<file path="config.mk">
export PLATFORM = asap7
export DESIGN_NAME = pipelined_rca
export DESIGN_NICKNAME = d
export VERILOG_FILES = /design/src/rtl/pipelined_rca_pkg.sv /design/src/rtl/RCA_M.sv /design/src/rtl/pipelined_rca_stage.sv /design/src/rtl/pipelined_rca.sv
export SDC_FILE = /design/constraint.sdc
export NUM_CORES = 1
export LEC_CHECK = 0
export ABC_AREA = 1
export ABC_CLOCK_PERIOD_IN_PS = 584
export BUFFER_PORTS_ARGS = -buffer_cell BUFx2_ASAP7_75t_R
export CAP_MARGIN = 20
export CORE_ASPECT_RATIO = 1.5
export CORE_MARGIN = 3
export CORE_UTILIZATION = 45
export CORNER = TC
export CTS_CLUSTER_DIAMETER = 15
export DETAILED_ROUTE_END_ITERATION = 16
export GPL_TIMING_DRIVEN = 0
export PLACE_DENSITY = 0.63
export RECOVER_POWER = 100
export SLEW_MARGIN = 20
export SYNTH_ARGS = -nofsm -noshare
export SYNTH_HDL_FRONTEND = slang
export SYNTH_SLANG_ARGS = --single-unit
</file>
<file path="constraint.sdc">
# times in ps, capacitances in fF
create_clock -name CLK -period 584 [get_ports CLK]
set_input_delay 29.2 -clock CLK [delete_from_list [all_inputs] [get_ports CLK]]
set_output_delay 29.2 -clock CLK [all_outputs]
set_load 2 [all_outputs]
</file>
<file path="src/rtl/pipelined_rca_pkg.sv">
// pipelined_rca_pkg: shared slice sizing and per-stage control record
package pipelined_rca_pkg;
  typedef struct packed {
    logic vld;
    logic carry;
  } stage_ctl_t;
  function automatic int chunk_width(input int word_width, input int stage_count);
    return word_width / stage_count;
  endfunction
endpackage

</file>
<file path="src/rtl/RCA_M.sv">
// RCA_M: combinational ripple-carry adder slice
module RCA_M #(
  parameter int word_width = 8
) (
  input  logic [word_width-1:0] a,
  input  logic [word_width-1:0] b,
  input  logic                  c_in,
  output logic [word_width-1:0] s,
  output logic                  c_out
);
  assign {c_out, s} = {1'b0, a} + {1'b0, b} + (word_width + 1)'(c_in);
endmodule

</file>
<file path="src/rtl/pipelined_rca_stage.sv">
// pipelined_rca_stage: one registered adder slice with elastic valid/ready (OVF under PIPELINED_RCA_OVF_EN)
module pipelined_rca_stage import pipelined_rca_pkg::*; #(
  parameter int word_width  = 32,
  parameter int stage_count = 4,
  parameter int idx         = 0
) (
  input  logic                  clk,
  input  logic                  rst,
  input  stage_ctl_t            up_ctl,
  input  logic [word_width-1:0] up_a,
  input  logic [word_width-1:0] up_b,
  input  logic [word_width-1:0] up_r,
  input  logic                  dn_rdy,
  output stage_ctl_t            ctl,
  output logic [word_width-1:0] a,
  output logic [word_width-1:0] b,
  output logic [word_width-1:0] r,
  output logic                  rdy
`ifdef PIPELINED_RCA_OVF_EN
  ,
  output logic                  ovf
`endif
);
  localparam int cw = chunk_width(word_width, stage_count);
  logic [cw-1:0] s;
  logic co;
  logic [word_width-1:0] r_n;
  logic unused_ok;
  RCA_M #(.word_width(cw)) u_rca (
    .a(up_a[idx*cw +: cw]),
    .b(up_b[idx*cw +: cw]),
    .c_in(up_ctl.carry),
    .s(s),
    .c_out(co)
  );
  assign rdy = !ctl.vld | dn_rdy;
  assign unused_ok = ^up_r[idx*cw +: cw];
  // splice this slice's sum into the partially completed result word
  always_comb begin
    r_n = up_r;
    r_n[idx*cw +: cw] = s;
  end
  // advance when downstream frees this slot; data only loads with a real op so stalls stay bit-stable
  always_ff @(posedge clk) begin
    if (rst) begin
      ctl <= '0;
      a   <= '0;
      b   <= '0;
      r   <= '0;
    end else begin
      if (rdy) ctl.vld <= up_ctl.vld;
      if (rdy & up_ctl.vld) begin
        ctl.carry <= co;
        a         <= up_a;
        b         <= up_b;
        r         <= r_n;
      end
    end
  end
`ifdef PIPELINED_RCA_OVF_EN
  // signed overflow: carry into the slice top bit xor carry out of it
  always_ff @(posedge clk) begin
    if (rst) ovf <= 1'b0;
    else if (rdy & up_ctl.vld) ovf <= up_a[idx*cw+cw-1] ^ up_b[idx*cw+cw-1] ^ s[cw-1] ^ co;
  end
`endif
endmodule

</file>
<file path="src/rtl/pipelined_rca.sv">
// pipelined_rca: stage_count-deep pipelined add/sub with full backpressure (OVF under PIPELINED_RCA_OVF_EN)
module pipelined_rca import pipelined_rca_pkg::*; #(
  parameter int word_width  = 32,
  parameter int stage_count = 4
) (
  input  logic                  CLK,
  input  logic                  RST,
  input  logic                  IN_VALID,
  output logic                  IN_READY,
  input  logic [word_width-1:0] A,
  input  logic [word_width-1:0] B,
  input  logic                  C_IN,
  input  logic                  SUB,
  output logic                  OUT_VALID,
  input  logic                  OUT_READY,
  output logic [word_width-1:0] R,
  output logic                  C_OUT
`ifdef PIPELINED_RCA_OVF_EN
  ,
  output logic                  OVF
`endif
);
  if (word_width % stage_count != 0) begin : g_chk
    $error("pipelined_rca: word_width must be a multiple of stage_count");
  end
  stage_ctl_t ctl [stage_count+1];
  logic [word_width-1:0] a_s [stage_count+1];
  logic [word_width-1:0] b_s [stage_count+1];
  logic [word_width-1:0] r_s [stage_count+1];
  logic rdy [stage_count+1];
  logic unused_ok;
`ifdef PIPELINED_RCA_OVF_EN
  logic [stage_count-1:0] ovf_s;
  logic unused_ovf;
  assign OVF = ovf_s[stage_count-1];
  assign unused_ovf = ^ovf_s;
`endif
  assign ctl[0] = '{vld: IN_VALID, carry: SUB | C_IN};
  assign a_s[0] = A;
  assign b_s[0] = B ^ {word_width{SUB}};
  assign r_s[0] = '0;
  assign rdy[stage_count] = OUT_READY;
  genvar i;
  for (i = 0; i < stage_count; i++) begin : g_stage
    pipelined_rca_stage #(.word_width(word_width), .stage_count(stage_count), .idx(i)) u_stage (
      .clk(CLK),
      .rst(RST),
      .up_ctl(ctl[i]),
      .up_a(a_s[i]),
      .up_b(b_s[i]),
      .up_r(r_s[i]),
      .dn_rdy(rdy[i+1]),
      .ctl(ctl[i+1]),
      .a(a_s[i+1]),
      .b(b_s[i+1]),
      .r(r_s[i+1]),
      .rdy(rdy[i])
`ifdef PIPELINED_RCA_OVF_EN
      ,
      .ovf(ovf_s[i])
`endif
    );
  end
  assign IN_READY  = rdy[0];
  assign OUT_VALID = ctl[stage_count].vld;
  assign C_OUT     = ctl[stage_count].carry;
  assign R         = r_s[stage_count];
  assign unused_ok = ^{a_s[stage_count], b_s[stage_count]};
endmodule

</file>
Word-level counts from Yosys, hierarchy flattened --
Index checks and enable logic that the tools add are counted.
Storage, ports and cells: bits in registers 280
Operators by class: bitwise gates (word level) 10, $add $sub $neg 8, reductions and logical operators 4
Operators by type and width (count):
- $add A8 B8 Y9 | 4
- $add A9 B1 Y9 | 4
- $xor A32 B32 Y32 | 1
- $or A1 B1 Y1 | 5
- $and A1 B1 Y1 | 4
- $logic_not A1 Y1 | 4

Longest topological paths before layout --
Gate-level depths: netlist of the first run.
depth in word-level cells 6, gate-level depth with buffers 13, mapped depth without buffers 13

By module --
A second synthesis of the first run with hierarchy kept.
Unflattened totals: cells, all modules 2431, area, all modules 313.878 um^2
Modules (own cells, without submodules):
- pipelined_rca_stage | seq. area each 28.577 um^2, times used 4, area an instance 68.336 um^2, cells each 523
- RCA_M (g_stage[1].u_stage.u_rca ...) | seq. area each 0.000 um^2, times used 3, area an instance 8.500 um^2, cells each 75
- RCA_M (g_stage[0].u_stage.u_rca) | seq. area each 0.000 um^2, times used 1, area an instance 8.296 um^2, cells each 76
- pipelined_rca | seq. area each 0.000 um^2, times used 1, area an instance 6.736 um^2, cells each 38

Worst setup path before layout of the first run --
Ideal clock, no wire load.
path kind input port to flip-flop, start point in SUB, end point reg g_stage[0].u_stage.r[4], data arrival time 327.1 ps, setup time 20.6 ps, path buffers 3, cell stages on the path 10, setup slack 236.3 ps, data required time 563.4 ps, path through BUFx6f > BUFx12f > BUFx2 > XNOR2x2 > FAx1 > FAx1 > INVx1 > AO21x1 > XOR2x2 > AOI21x1
On the way: longest elaborated chain between the ends 3, elaborated cells between the ends (all ways) 4, those cells by class add/sub: 2; bitwise: 2
RTL lines:
- start, declared | RTL line pipelined_rca.sv:13 | input logic SUB,
- $xor A32 B32 Y32 | RTL line pipelined_rca.sv:40 | assign b_s[0] = B ^ {word_width{SUB}};
- $add A8 B8 Y9 | RTL line RCA_M.sv:11 | assign {c_out, s} = {1'b0, a} + {1'b0, b} + (word_width + 1)'(c_in);
- $add A9 B1 Y9 * | RTL line RCA_M.sv:11
- end signal, assigned | RTL line pipelined_rca_stage.sv:56 | r <= r_n;
- end, declared | RTL line pipelined_rca_stage.sv:17 | output logic [word_width-1:0] r,
Mark *: on every way between the ends. The rest lies on a longest branch, timed or not. A chain may end at the register's enable or synchronous reset.

Worst setup path after layout of the first run --
start point reg, netlist name g_stage[3].u_stage.ctl[1], end point reg g_stage[0].u_stage.a[8]
On the way: longest elaborated chain between the ends 6
RTL lines:
- $logic_not A1 Y1 | RTL line pipelined_rca_stage.sv:36 | assign rdy = !ctl.vld | dn_rdy;
- $or A1 B1 Y1 (4 in a row) | RTL line pipelined_rca_stage.sv:36
- $and A1 B1 Y1 | RTL line pipelined_rca_stage.sv:52 | if (rdy & up_ctl.vld) begin
- end signal, assigned | RTL line pipelined_rca_stage.sv:54 | a <= up_a;
- end, declared | RTL line pipelined_rca_stage.sv:15 | output logic [word_width-1:0] a,
Every way passes these cells.

==> impl_results.html, run 1 <==
<table>
<tr><th>Metric</th><th>Value</th></tr>
<tr><th colspan="2">Logic synthesis</th></tr>
<tr><td>Count of state elements after synthesis</td><td>184</td></tr>
<tr><td>Avg Cell Area, Syn</td><td>0.1369 µm²</td></tr>
<tr><td>Number of standard cells after synthesis</td><td>925</td></tr>
<tr><td>Part of the Yosys area used for sequential elements</td><td>42.36%</td></tr>
<tr><td>Net count of the mapped netlist</td><td>1006</td></tr>
<tr><td>Area of the mapped netlist</td><td>126.7 µm²</td></tr>
<tr><td>Number of warnings printed during yosys synthesis</td><td>1</td></tr>
<tr><td>Count of distinct cell types in the synthesized netlist</td><td>29</td></tr>
<tr><th colspan="2">Global routing</th></tr>
<tr><td>Remaining global-route overflow</td><td>0</td></tr>
<tr><td>Overall track demand over capacity in global routing</td><td>6.035%</td></tr>
<tr><td>Wire length of the first global-routing pass</td><td>4018 µm</td></tr>
<tr><td>Vias in the first global route</td><td>7693</td></tr>
<tr><td>Maximum number of pins on one net before global-route repair</td><td>17</td></tr>
<tr><th colspan="2">Worst setup path</th></tr>
<tr><td>Start-to-end type of the worst setup path</td><td>reg2reg</td></tr>
<tr><td>Crit start category</td><td>flop</td></tr>
<tr><td>Required arrival time at the worst endpoint</td><td>663 ps</td></tr>
<tr><td>Critical path arrival</td><td>466 ps</td></tr>
<tr><td>Largest fanout on the critical path</td><td>10</td></tr>
<tr><td>Critical path endpoint category</td><td>flop</td></tr>
<tr><th colspan="2">Power</th></tr>
<tr><td>Sw Ratio</td><td>25.39%</td></tr>
<tr><td>Proportion of power drawn by flip-flops and latches</td><td>45.3%</td></tr>
<tr><td>Power density normalized to cell area</td><td>6180 mW/mm²</td></tr>
<tr><td>Cell internal power dissipation</td><td>692.0 µW</td></tr>
<tr><td>Comb pwr share</td><td>17.5%</td></tr>
<tr><td>Share of total power in the clock network</td><td>37.2%</td></tr>
<tr><td>Net Switching</td><td>235.5 µW</td></tr>
<tr><td>Leak Pwr</td><td>0.1253 µW</td></tr>
<tr><td>Peak VDD IR</td><td>0.002354 V</td></tr>
<tr><th colspan="2">CTS</th></tr>
<tr><td>TritonCTS clock tree</td><td>built</td></tr>
<tr><td>Num Clock Sinks</td><td>184</td></tr>
<tr><td>Number of gates given a new drive strength after cts</td><td>0</td></tr>
<tr><td>Skew-Pair Late Insertion Delay</td><td>88 ps</td></tr>
<tr><td>Clock-pin slew on the worst setup and hold paths</td><td>18 ps</td></tr>
<tr><td>Number of H-tree branching levels</td><td>4</td></tr>
<tr><td>Clk buf depth</td><td>2</td></tr>
<tr><td>Cell at the root of the clock tree</td><td>BUFx4</td></tr>
<tr><td>Clock buffer count from CTS</td><td>17</td></tr>
<tr><th colspan="2">Timing</th></tr>
<tr><td>Max-slew violation total from the final report</td><td>0</td></tr>
<tr><td>Clock tree skew after final layout</td><td>8.148 ps</td></tr>
<tr><td>Setup TNS</td><td>0 ps</td></tr>
<tr><td>Worst slew margin relative to its limit</td><td>73.12%</td></tr>
<tr><td>Clock period minus final worst setup slack</td><td>387.0 ps</td></tr>
<tr><td>Transition time at the pin with the least slew margin</td><td>86.01 ps</td></tr>
<tr><td>Unrepaired setup endpoints after global routing</td><td>false</td></tr>
<tr><td>Final worst path period share</td><td>66.27%</td></tr>
<tr><td>Maximum clock frequency</td><td>2584 MHz</td></tr>
<tr><td>Final Hold Fails</td><td>0</td></tr>
<tr><td>Final setup violating endpoints</td><td>0</td></tr>
<tr><th colspan="2">Routing</th></tr>
<tr><td>Antenna-violating nets left</td><td>0</td></tr>
<tr><td>Vias after detailed routing</td><td>8085</td></tr>
<tr><td>Sum of M4 wire segment lengths after detailed routing</td><td>297 µm</td></tr>
<tr><td>Wire length the detailed router placed on M2</td><td>1004 µm</td></tr>
<tr><td>DR iter-0 viols</td><td>105</td></tr>
<tr><td>Post-detailed-route via-to-cell ratio</td><td>6.248</td></tr>
<tr><td>Overall routed net length</td><td>2573 µm</td></tr>
<tr><td>M3 wire length</td><td>1194 µm</td></tr>
<tr><td>Final routed wire length divided by cell count</td><td>1.988 µm</td></tr>
<tr><td>Initial DRT Pass Iterations</td><td>3</td></tr>
<tr><td>DRC</td><td>0</td></tr>
<tr><th colspan="2">Cells and area</th></tr>
<tr><td>Final design instance area without fill</td><td>150.1 µm²</td></tr>
<tr><td>Layout overhead on the synthesized area</td><td>18.50%</td></tr>
<tr><td>Leading cell type in the layout, fill and taps excluded</td><td>BUFx2</td></tr>
<tr><td>Share of cells above drive strength 1</td><td>40.38%</td></tr>
<tr><td>Leading cell types in the layout, fill and taps excluded</td><td>244 x BUFx2, 184 x DFFHQNx1, 132 x AOI21x1, 128 x AO21x1, 108 x INVx1</td></tr>
<tr><td>Final antenna diode count</td><td>0</td></tr>
<tr><td>Number of filler instances in the final layout</td><td>1549</td></tr>
<tr><td>Final Net Count</td><td>1212</td></tr>
<tr><th colspan="2">Placement</th></tr>
<tr><td>Final HPWL DP</td><td>2096 µm</td></tr>
<tr><td>Port buffer count</td><td>102</td></tr>
<tr><td>Placer congestion estimate</td><td>0.5637</td></tr>
<tr><td>Area after detailed placement</td><td>138.5 µm²</td></tr>
<tr><th colspan="2">Die</th></tr>
<tr><td>Number of top-level design ports</td><td>105</td></tr>
<tr><td>DIE WIDTH</td><td>19.70 µm</td></tr>
<tr><td>Chip Height</td><td>26.55 µm</td></tr>
<tr><td>Overall die area</td><td>522.9 µm²</td></tr>
<tr><td>Initial core utilization</td><td>45.79%</td></tr>
<tr><td>Std cell rows</td><td>75</td></tr>
<tr><td>Core Box Area</td><td>276.7 µm²</td></tr>
<tr><th colspan="2">Run status</th></tr>
<tr><td>Status</td><td>completed</td></tr>
<tr><th colspan="2">Job</th></tr>
<tr><td>Max-cap violations</td><td>0</td></tr>
<tr><th colspan="2">Min path</th></tr>
<tr><td>Hold/Removal Path Class</td><td>in2reg</td></tr>
</table>
-- layout make-up --
cell class                 instances  area [µm²]  area share (%)
inverter                         108       4.724           3.147
timing repair buffer             187       13.63           9.082
buffer                            59       4.578           3.050
clock buffer                      28       5.745           3.827
multi-input combinational        574       62.99           41.96
clock inverter                     4      0.4082          0.2720
sequential                       184       53.65           35.75
tap                              150       4.374           2.914
-- power by group through the flow --
stage	Clock, µW	Sequential (µW)	Combinational (µW)
finish	345	420	162
global placement	0	432	154
floorplan	0	430	129
detailed placement	0	433	155
CTS	349	420	165
global route	359	421	171
-- layer usage --
layer / GRT usage [%] / part of all wire [%] / vias to the layer above
M1: - / - / 3429
M2: 12.45 / 39 / 4341
M3: 11.70 / 46 / 275
M4: 3.601 / 12 / 40
M5: 1.761 / 3.0 / 0
M6: 0 / 0 / 0
M7: 0 / 0 / -
-- path summary, 6_finish.rpt --
kind | depth (start not counted) | end | from | slack, ps
worst max-delay path | 10 | g_stage[0].u_stage.a[8] | g_stage[3].u_stage.ctl[1] | 197
worst min-delay path | 4 | g_stage[0].u_stage.r[5] | A[5] | 5
worst max register to register | 10 | g_stage[0].u_stage.a[8] | g_stage[3].u_stage.ctl[1] | 197
worst min register to register | 1 | g_stage[2].u_stage.r[6] | g_stage[2].u_stage.r[6] | 52
-- sequential cells by signal (all words and copies together), names as in the netlist --
name and count:
g_stage.u_stage.b 48, g_stage.u_stage.r 80, g_stage.u_stage.a 48, g_stage.u_stage.ctl 8
-- per-stage QoR --
step | hold WS [ps] | utilization, % | total power (µW) | std cells | setup slack [ps]
global placement | 51.67 | 50.06 | 586.2 | 1177 | 210.8
CTS | 2.189 | 54.47 | 934.4 | 1292 | 242.0
finish | 4.950 | 54.26 | 927.7 | 1294 | 197.0
floorplan | 36.16 | - | 559.2 | 925 | 236.3
detailed placement | 52.22 | 50.06 | 587.5 | 1177 | 209.0
global route | 0.5805 | 54.26 | 951.3 | 1294 | 179.8
-- repair_timing --
action | 4_1_cts | 5_1_grt
setup buffers | 0 | 0
endpoints found under the hold margin | 50 | 2
hold buffers | 83 | 2
-- critical path, stage by stage (launching register included) --
cell and delay, ps:
DFFHQNx1 58, NOR2x1 30, NAND2x2 23, NOR2x1 24, NAND2x2 22, AND2x2 37, INVx1 34, BUFx2 45
BUFx2 44, OA21x2 34, BUFx2 18
-- synthesized netlist by cell type (all sizes together) --
library cell	n	area, µm²
AND2	10	0.9331
AND3	3	0.2624
AO21	128	11.20
AOI21	132	15.40
AOI22	1	0.1458
BUF	59	5.074
DFFHQN	184	53.65
FA	11	2.245
INV	108	4.782
NAND2	67	5.978
NAND3	2	0.3208
NOR2	34	3.091
NOR3	2	0.3208
OA21	60	6.124
OA211	40	4.666
OA22	1	0.1458
OAI21	11	1.283
OR2	7	0.6124
XNOR2	9	1.443
XOR2	56	8.996
-- cell families (layout without fill, tap and decap cells) --
logic type / count (synthesis) / count (layout) / synth area share [%]
buffers and inverters: 167 / 386 / 7.781
DFF: 184 / 184 / 42.36
xor gates and xnor gates: 65 / 65 / 8.241
and+or+nand+nor: 125 / 125 / 9.093
AOI/OAI and AO/OA: 373 / 373 / 30.76
adders and majority gates: 11 / 11 / 1.773
Note: power is estimated with default switching activity, not from simulation.
==> run 2, diff against run 1 <==
- ABC_CLOCK_PERIOD_IN_PS: 584 -> 340
- PLACE_DENSITY: 0.63 -> 0.65
- clock period: 584 -> 340 ps (I/O delays scaled with it)
==> run 2 against run 1 <==
- die area is the same
- sequential share of layout area down 1.7 points
- register-to-register slack got worse by 190 ps
- largest power group unchanged
==> impl_results.html, run 2 (same netlist as run 1, synthesis figures left out) <==
<table>
<tr><th>Metric</th><th>Value</th></tr>
<tr><th colspan="2">Timing</th></tr>
<tr><td>Final worst path period share</td><td>97.11%</td></tr>
<tr><td>Clock period minus final worst setup slack</td><td>330.2 ps</td></tr>
<tr><td>Unrepaired setup endpoints after global routing</td><td>true</td></tr>
<tr><td>Final worst hold slack</td><td>7.409 ps</td></tr>
<tr><td>Worst slew margin relative to its limit</td><td>72.71%</td></tr>
<tr><td>Final setup violating endpoints</td><td>0</td></tr>
<tr><td>Clock tree skew after final layout</td><td>6.405 ps</td></tr>
<tr><td>Max-slew violation total from the final report</td><td>0</td></tr>
<tr><td>Setup TNS</td><td>0 ps</td></tr>
<tr><td>Final worst setup slack</td><td>9.814 ps</td></tr>
<tr><td>Transition time at the pin with the least slew margin</td><td>87.32 ps</td></tr>
<tr><td>Maximum clock frequency</td><td>3029 MHz</td></tr>
<tr><td>Final Hold Fails</td><td>0</td></tr>
<tr><th colspan="2">CTS</th></tr>
<tr><td>Cell at the root of the clock tree</td><td>BUFx4</td></tr>
<tr><td>Skew-Pair Late Insertion Delay</td><td>88 ps</td></tr>
<tr><td>TritonCTS clock tree</td><td>built</td></tr>
<tr><td>Clk buf depth</td><td>2</td></tr>
<tr><td>Num Clock Sinks</td><td>184</td></tr>
<tr><td>Number of H-tree branching levels</td><td>4</td></tr>
<tr><td>Clock buffer count from CTS</td><td>17</td></tr>
<tr><td>Clock-pin slew on the worst setup and hold paths</td><td>20 ps</td></tr>
<tr><th colspan="2">Global routing</th></tr>
<tr><td>Maximum number of pins on one net before global-route repair</td><td>18</td></tr>
<tr><td>Remaining global-route overflow</td><td>0</td></tr>
<tr><td>Wire length of the first global-routing pass</td><td>4073 µm</td></tr>
<tr><td>Vias in the first global route</td><td>7963</td></tr>
<tr><td>Overall track demand over capacity in global routing</td><td>6.100%</td></tr>
<tr><th colspan="2">Worst setup path</th></tr>
<tr><td>Start-to-end type of the worst setup path</td><td>reg2reg</td></tr>
<tr><td>Slowest Stage Delay on Critical Path</td><td>56 ps</td></tr>
<tr><td>Cell depth of the worst setup path</td><td>13</td></tr>
<tr><td>Register-to-Register Path Depth</td><td>13</td></tr>
<tr><td>Crit start category</td><td>flop</td></tr>
<tr><td>Critical path endpoint category</td><td>flop</td></tr>
<tr><td>Most common cell type on the critical path</td><td>INVx1</td></tr>
<tr><td>Critical path arrival</td><td>401 ps</td></tr>
<tr><td>Startpoint of the worst register-to-register path</td><td>g_stage[0].u_stage.ctl[0]</td></tr>
<tr><td>Cell type of the slowest stage on the worst timing path</td><td>DFFHQNx1</td></tr>
<tr><td>Required arrival time at the worst endpoint</td><td>411 ps</td></tr>
<tr><td>Register-to-register setup slack</td><td>10 ps</td></tr>
<tr><td>Top Family by Delay on Critical Path</td><td>buffers and inverters</td></tr>
<tr><td>Capture point of the worst reg-to-reg path</td><td>g_stage[1].u_stage.r[15]</td></tr>
<tr><td>Count of buffer and inverter cells on the critical path</td><td>4</td></tr>
<tr><td>Cell-by-cell trace of the critical path</td><td>INVx1, FAx1, INVx1, FAx1, INVx1, FAx1, INVx1, NAND2x1, AOI21x1, NAND2x1, AO21x1, XNOR2x2, AOI21x1</td></tr>
<tr><td>Largest fanout on the critical path</td><td>2</td></tr>
<tr><th colspan="2">Min path</th></tr>
<tr><td>End of the worst hold path</td><td>g_stage[0].u_stage.r[1]</td></tr>
<tr><td>Hold-critical path depth</td><td>5</td></tr>
<tr><td>Hold path start</td><td>A[1]</td></tr>
<tr><td>Hold/Removal Path Class</td><td>in2reg</td></tr>
<tr><th colspan="2">Routing</th></tr>
<tr><td>DRC</td><td>0</td></tr>
<tr><td>Overall routed net length</td><td>2603 µm</td></tr>
<tr><td>Post-detailed-route via-to-cell ratio</td><td>6.081</td></tr>
<tr><td>Initial DRT Pass Iterations</td><td>6</td></tr>
<tr><td>Vias after detailed routing</td><td>8276</td></tr>
<tr><td>Antenna-violating nets left</td><td>0</td></tr>
<tr><td>Final routed wire length divided by cell count</td><td>1.913 µm</td></tr>
<tr><td>DR iter-0 viols</td><td>123</td></tr>
<tr><th colspan="2">Cells and area</th></tr>
<tr><td>Largest registers</td><td>g_stage.u_stage.r (80), g_stage.u_stage.a (48), g_stage.u_stage.b (48)</td></tr>
<tr><td>Final design instance area without fill</td><td>157.7 µm²</td></tr>
<tr><td>Share of cells above drive strength 1</td><td>44.26%</td></tr>
<tr><td>Leading cell type in the layout, fill and taps excluded</td><td>BUFx2</td></tr>
<tr><td>Final antenna diode count</td><td>0</td></tr>
<tr><td>Layout overhead on the synthesized area</td><td>24.46%</td></tr>
<tr><td>Final Net Count</td><td>1279</td></tr>
<tr><td>Top reg by flops</td><td>g_stage.u_stage.r</td></tr>
<tr><td>Leading cell types in the layout, fill and taps excluded</td><td>293 x BUFx2, 184 x DFFHQNx1, 132 x AOI21x1, 128 x AO21x1, 103 x INVx1</td></tr>
<tr><td>Max FFs per register</td><td>80</td></tr>
<tr><th colspan="2">Die</th></tr>
<tr><td>Std cell rows</td><td>75</td></tr>
<tr><td>Overall die area</td><td>522.9 µm²</td></tr>
<tr><td>DIE WIDTH</td><td>19.70 µm</td></tr>
<tr><td>Number of top-level design ports</td><td>105</td></tr>
<tr><td>Core Box Area</td><td>276.7 µm²</td></tr>
<tr><td>Chip Height</td><td>26.55 µm</td></tr>
<tr><td>Initial core utilization</td><td>45.79%</td></tr>
<tr><th colspan="2">Power</th></tr>
<tr><td>Cell internal power dissipation</td><td>1255 µW</td></tr>
<tr><td>Proportion of power drawn by flip-flops and latches</td><td>42.8%</td></tr>
<tr><td>Net Switching</td><td>430.1 µW</td></tr>
<tr><td>Leak Pwr</td><td>0.1343 µW</td></tr>
<tr><td>Comb pwr share</td><td>17.6%</td></tr>
<tr><td>Power density normalized to cell area</td><td>10690 mW/mm²</td></tr>
<tr><td>Peak VDD IR</td><td>0.004243 V</td></tr>
<tr><td>Sw Ratio</td><td>25.52%</td></tr>
<tr><td>Share of total power in the clock network</td><td>39.7%</td></tr>
<tr><th colspan="2">Placement</th></tr>
<tr><td>Final HPWL DP</td><td>2086 µm</td></tr>
<tr><td>Setup slack at placement</td><td>-20.73 ps</td></tr>
<tr><td>Area after detailed placement</td><td>138.5 µm²</td></tr>
<tr><td>Placer congestion estimate</td><td>0.5680</td></tr>
<tr><td>Port buffer count</td><td>102</td></tr>
<tr><th colspan="2">Job</th></tr>
<tr><td>Max-cap violations</td><td>0</td></tr>
<tr><th colspan="2">Run status</th></tr>
<tr><td>Status</td><td>completed</td></tr>
</table>
==> run 2: cell types whose count changed in the layout (fill, tap and decap cells not counted), sizes merged <==
cell     change
CKINVDC      +4
BUF         +63
==> run 2: worst max-delay path by stage <==
stage                                     endpoint                       from
after floorplan            g_stage[0].u_stage.r[4]                        SUB
after global placement     g_stage[0].u_stage.r[4]                        SUB
after CTS                 g_stage[3].u_stage.r[31]   g_stage[2].u_stage.b[24]
final                     g_stage[1].u_stage.r[15]  g_stage[0].u_stage.ctl[0]
after global routing      g_stage[1].u_stage.r[15]  g_stage[0].u_stage.ctl[0]
after detailed placement   g_stage[0].u_stage.r[4]                        SUB
==> run 2: per-layer routing <==
metal / wire length [µm] / track usage (%) / vias to the layer above / part of all wire (%)
M3: 1242 / 12.06 / 248 / 48
M7: 0 / 0 / - / 0
M4: 275 / 3.318 / 42 / 11
M6: 0 / 0 / 0 / 0
M2: 999 / 12.42 / 4423 / 38
M5: 86 / 1.981 / 0 / 3.3
M1: - / - / 3563 / -
==> run 2: cell type report <==
class                           count  area (µm²)
Clock inverter                      8       1.677
Buffer                             59       5.132
Tap cell                          150       4.374
Timing Repair Buffer              254       18.62
Inverter                          108       4.841
Multi-Input combinational cell    574       63.16
Fill cell                        1451       119.0
Clock buffer                       24       6.197
Sequential cell                   184       53.65
==> run 2: timing repair <==
action,in CTS,in global routing
hold endpoints to repair,67,5
setup buffers,4,3
gates resized for setup,0,6
hold buffers,140,5
endpoints found under the setup margin,1,20
pin swaps,1,12
==> run 2: worst reg2reg max path, stage by stage (launching register included) <==
cell and delay [ps]:
DFFHQNx1 56, INVx1 15, FAx1 22, INVx1 17
FAx1 22, INVx1 23, FAx1 26, INVx1 19
NAND2x1 19, AOI21x1 15, NAND2x1 13, AO21x1 21
XNOR2x2 36, AOI21x1 12
==> run 2: metrics by stage <==
step	std cells	utilization, %	power, µW
floorplan	925	-	960.5
global placement	1177	50.06	1006
detailed placement	1177	50.06	1008
CTS	1353	56.72	1691
global route	1361	56.99	1728
finish	1361	56.99	1685
==> run 2: power groups by stage <==
stage	Clock, µW	Combinational [µW]	Sequential [µW]
global route	694	312	722
global placement	0	263	743
CTS	674	295	721
floorplan	0	222	738
finish	668	296	721
detailed placement	0	265	743
==> run 3, diff against run 2 <==
- GPL_TIMING_DRIVEN: 0 -> default
==> run 3 against run 2 <==
- count of clock-buffer cells in the layout decreased by 3
- sequential share of layout area up 1.2 points
- maximum frequency decreased by 1.8%
- utilization down 1.9 points
- clock skew up 0.60 ps
- setup slack worse by 5.9 ps
- via count fell by 3.3%
- first-iteration DRC count grew 30%
- critical path type unchanged
==> impl_results.html, run 3 (same netlist as run 1, synthesis figures left out) <==
<table>
<tr><th>Metric</th><th>Value</th></tr>
<tr><th colspan="2">Run status</th></tr>
<tr><td>Status</td><td>completed</td></tr>
<tr><th colspan="2">Die</th></tr>
<tr><td>DIE WIDTH</td><td>19.70 µm</td></tr>
<tr><td>Overall die area</td><td>522.9 µm²</td></tr>
<tr><td>Number of top-level design ports</td><td>105</td></tr>
<tr><td>Std cell rows</td><td>75</td></tr>
<tr><td>Initial core utilization</td><td>45.79%</td></tr>
<tr><td>Chip Height</td><td>26.55 µm</td></tr>
<tr><td>Core Box Area</td><td>276.7 µm²</td></tr>
<tr><th colspan="2">Global routing</th></tr>
<tr><td>Vias in the first global route</td><td>7621</td></tr>
<tr><td>Routing usage on M3</td><td>9.351%</td></tr>
<tr><td>Maximum number of pins on one net before global-route repair</td><td>118</td></tr>
<tr><td>Remaining global-route overflow</td><td>0</td></tr>
<tr><td>Overall track demand over capacity in global routing</td><td>5.481%</td></tr>
<tr><td>GR Layer Usage M2</td><td>12.54%</td></tr>
<tr><td>Most Crowded Layer GR</td><td>M2</td></tr>
<tr><td>Wire length of the first global-routing pass</td><td>3780 µm</td></tr>
<tr><td>GR Util M4</td><td>3.289%</td></tr>
<tr><th colspan="2">Timing</th></tr>
<tr><td>Max-slew violation total from the final report</td><td>0</td></tr>
<tr><td>Final Hold Fails</td><td>0</td></tr>
<tr><td>Worst slew margin relative to its limit</td><td>44.19%</td></tr>
<tr><td>Clock tree skew after final layout</td><td>7.004 ps</td></tr>
<tr><td>Final setup violating endpoints</td><td>0</td></tr>
<tr><td>Final worst hold slack</td><td>4.123 ps</td></tr>
<tr><td>Clock period minus final worst setup slack</td><td>336.1 ps</td></tr>
<tr><td>Maximum clock frequency</td><td>2975 MHz</td></tr>
<tr><td>Final worst path period share</td><td>98.85%</td></tr>
<tr><td>Unrepaired setup endpoints after global routing</td><td>true</td></tr>
<tr><td>Transition time at the pin with the least slew margin</td><td>178.6 ps</td></tr>
<tr><th colspan="2">Cells and area</th></tr>
<tr><td>Share of cells above drive strength 1</td><td>42.31%</td></tr>
<tr><td>Leading cell type in the layout, fill and taps excluded</td><td>BUFx2</td></tr>
<tr><td>Final Net Count</td><td>1238</td></tr>
<tr><td>Largest registers</td><td>g_stage.u_stage.r (80), g_stage.u_stage.a (48), g_stage.u_stage.b (48)</td></tr>
<tr><td>Final antenna diode count</td><td>0</td></tr>
<tr><td>Total area of sequential cells</td><td>53.65 µm²</td></tr>
<tr><td>Top reg by flops</td><td>g_stage.u_stage.r</td></tr>
<tr><td>Multi-input gate area</td><td>63.10 µm²</td></tr>
<tr><td>Leading cell types in the layout, fill and taps excluded</td><td>253 x BUFx2, 184 x DFFHQNx1, 132 x AOI21x1, 128 x AO21x1, 102 x INVx1</td></tr>
<tr><td>Max FFs per register</td><td>80</td></tr>
<tr><td>Layout overhead on the synthesized area</td><td>20.20%</td></tr>
<tr><td>Number of filler instances in the final layout</td><td>1501</td></tr>
<tr><th colspan="2">CTS</th></tr>
<tr><td>Num Clock Sinks</td><td>184</td></tr>
<tr><td>Clock buffer count from CTS</td><td>17</td></tr>
<tr><td>Number of H-tree branching levels</td><td>4</td></tr>
<tr><td>Clk buf depth</td><td>2</td></tr>
<tr><td>Skew-Pair Late Insertion Delay</td><td>88 ps</td></tr>
<tr><td>Clock-pin slew on the worst setup and hold paths</td><td>17 ps</td></tr>
<tr><td>Cell at the root of the clock tree</td><td>BUFx4</td></tr>
<tr><td>TritonCTS clock tree</td><td>built</td></tr>
<tr><th colspan="2">Placement</th></tr>
<tr><td>Placer congestion estimate</td><td>0.5223</td></tr>
<tr><td>Port buffer count</td><td>104</td></tr>
<tr><td>Final HPWL DP</td><td>1734 µm</td></tr>
<tr><th colspan="2">Power</th></tr>
<tr><td>Proportion of power drawn by flip-flops and latches</td><td>47.4%</td></tr>
<tr><td>Cell internal power dissipation</td><td>1108 µW</td></tr>
<tr><td>Net Switching</td><td>410.9 µW</td></tr>
<tr><td>Peak VDD IR</td><td>0.003291 V</td></tr>
<tr><td>Comb pwr share</td><td>18.9%</td></tr>
<tr><td>Power density normalized to cell area</td><td>9978 mW/mm²</td></tr>
<tr><td>Sw Ratio</td><td>27.05%</td></tr>
<tr><td>Leak Pwr</td><td>0.1276 µW</td></tr>
<tr><td>Power Total</td><td>1519 µW</td></tr>
<tr><td>Share of total power in the clock network</td><td>33.7%</td></tr>
<tr><th colspan="2">Worst setup path</th></tr>
<tr><td>Critical path arrival</td><td>413 ps</td></tr>
<tr><td>Required arrival time at the worst endpoint</td><td>417 ps</td></tr>
<tr><td>Crit start category</td><td>flop</td></tr>
<tr><td>Register-to-Register Path Depth</td><td>11</td></tr>
<tr><td>Largest fanout on the critical path</td><td>14</td></tr>
<tr><td>Critical path endpoint category</td><td>flop</td></tr>
<tr><td>Start-to-end type of the worst setup path</td><td>reg2reg</td></tr>
<tr><th colspan="2">Min path</th></tr>
<tr><td>Hold-critical path depth</td><td>5</td></tr>
<tr><td>Hold/Removal Path Class</td><td>in2reg</td></tr>
<tr><th colspan="2">Routing</th></tr>
<tr><td>Overall routed net length</td><td>2315 µm</td></tr>
<tr><td>DR iter-0 viols</td><td>160</td></tr>
<tr><td>Post-detailed-route via-to-cell ratio</td><td>6.064</td></tr>
<tr><td>Final routed wire length divided by cell count</td><td>1.754 µm</td></tr>
<tr><td>Vias after detailed routing</td><td>8005</td></tr>
<tr><td>Initial DRT Pass Iterations</td><td>4</td></tr>
<tr><td>DRC</td><td>0</td></tr>
<tr><td>Antenna-violating nets left</td><td>0</td></tr>
<tr><th colspan="2">Job</th></tr>
<tr><td>Max-cap violations</td><td>0</td></tr>
</table>
## run 3: critical path: stages (launching register included)
cell and delay (ps):
DFFHQNx1 66, NOR2x2 21, BUFx2 25, NAND2x1 23
NOR2x2 22, NAND2x2 20, AND2x4 25, INVx5 13
BUFx2 42, NAND2x1 17, OA211x2 28, BUFx2 18
## run 3: final cells by class
class,instances,area share (%)
multi-input cells,574,41.44
flip-flops and latches,184,35.24
repair buffers,272,13.63
inverters,108,3.189
well taps,150,2.873
clock buffers,21,2.691
clock inverters,11,0.9384
## run 3: path summary, 6_finish.rpt
check                                  from                  endpoint  slack [ps]
setup / recovery  g_stage[3].u_stage.ctl[1]  g_stage[0].u_stage.a[25]           4
hold / removal                         A[1]   g_stage[0].u_stage.r[1]           4
setup reg to reg  g_stage[3].u_stage.ctl[1]  g_stage[0].u_stage.a[25]           4
hold reg to reg     g_stage[1].u_stage.r[9]   g_stage[1].u_stage.r[9]          52
## run 3: power by group through the flow
stage	Clock (µW)	Sequential, µW	Combinational [µW]
finish	511	721	287
floorplan	0	738	222
detailed placement	0	743	258
global placement	0	742	257
CTS	518	721	287
global route	538	722	304
## run 3: routing by layer
layer	share of wire (%)	vias to the layer above	wire (µm)
M1	-	3482	-
M2	43	4279	998
M3	43	207	992
M4	11	37	246
M5	3.3	0	76
M6	0	0	0
M7	0	-	0
## run 3: stage by stage
stage               util [%]  instances  setup TNS, ps  area (µm²)  setup slack (ps)
floorplan                  -        925              0       126.7             4.491
global placement       49.16       1140              0       136.0             10.05
detailed placement     49.16       1140              0       136.0             5.261
CTS                    54.74       1308              0       151.4             3.772
global route           55.04       1320         -127.8       152.3            -10.95
finish                 55.04       1320              0       152.3             3.909
## run 3: what timing repair did
item / in CTS / in global routing
setup buffers: 0 / 3
resized for setup: 0 / 3
endpoints found under the hold margin: 59 / 9
setup endpoints to repair: 0 / 2
hold buffers: 136 / 9
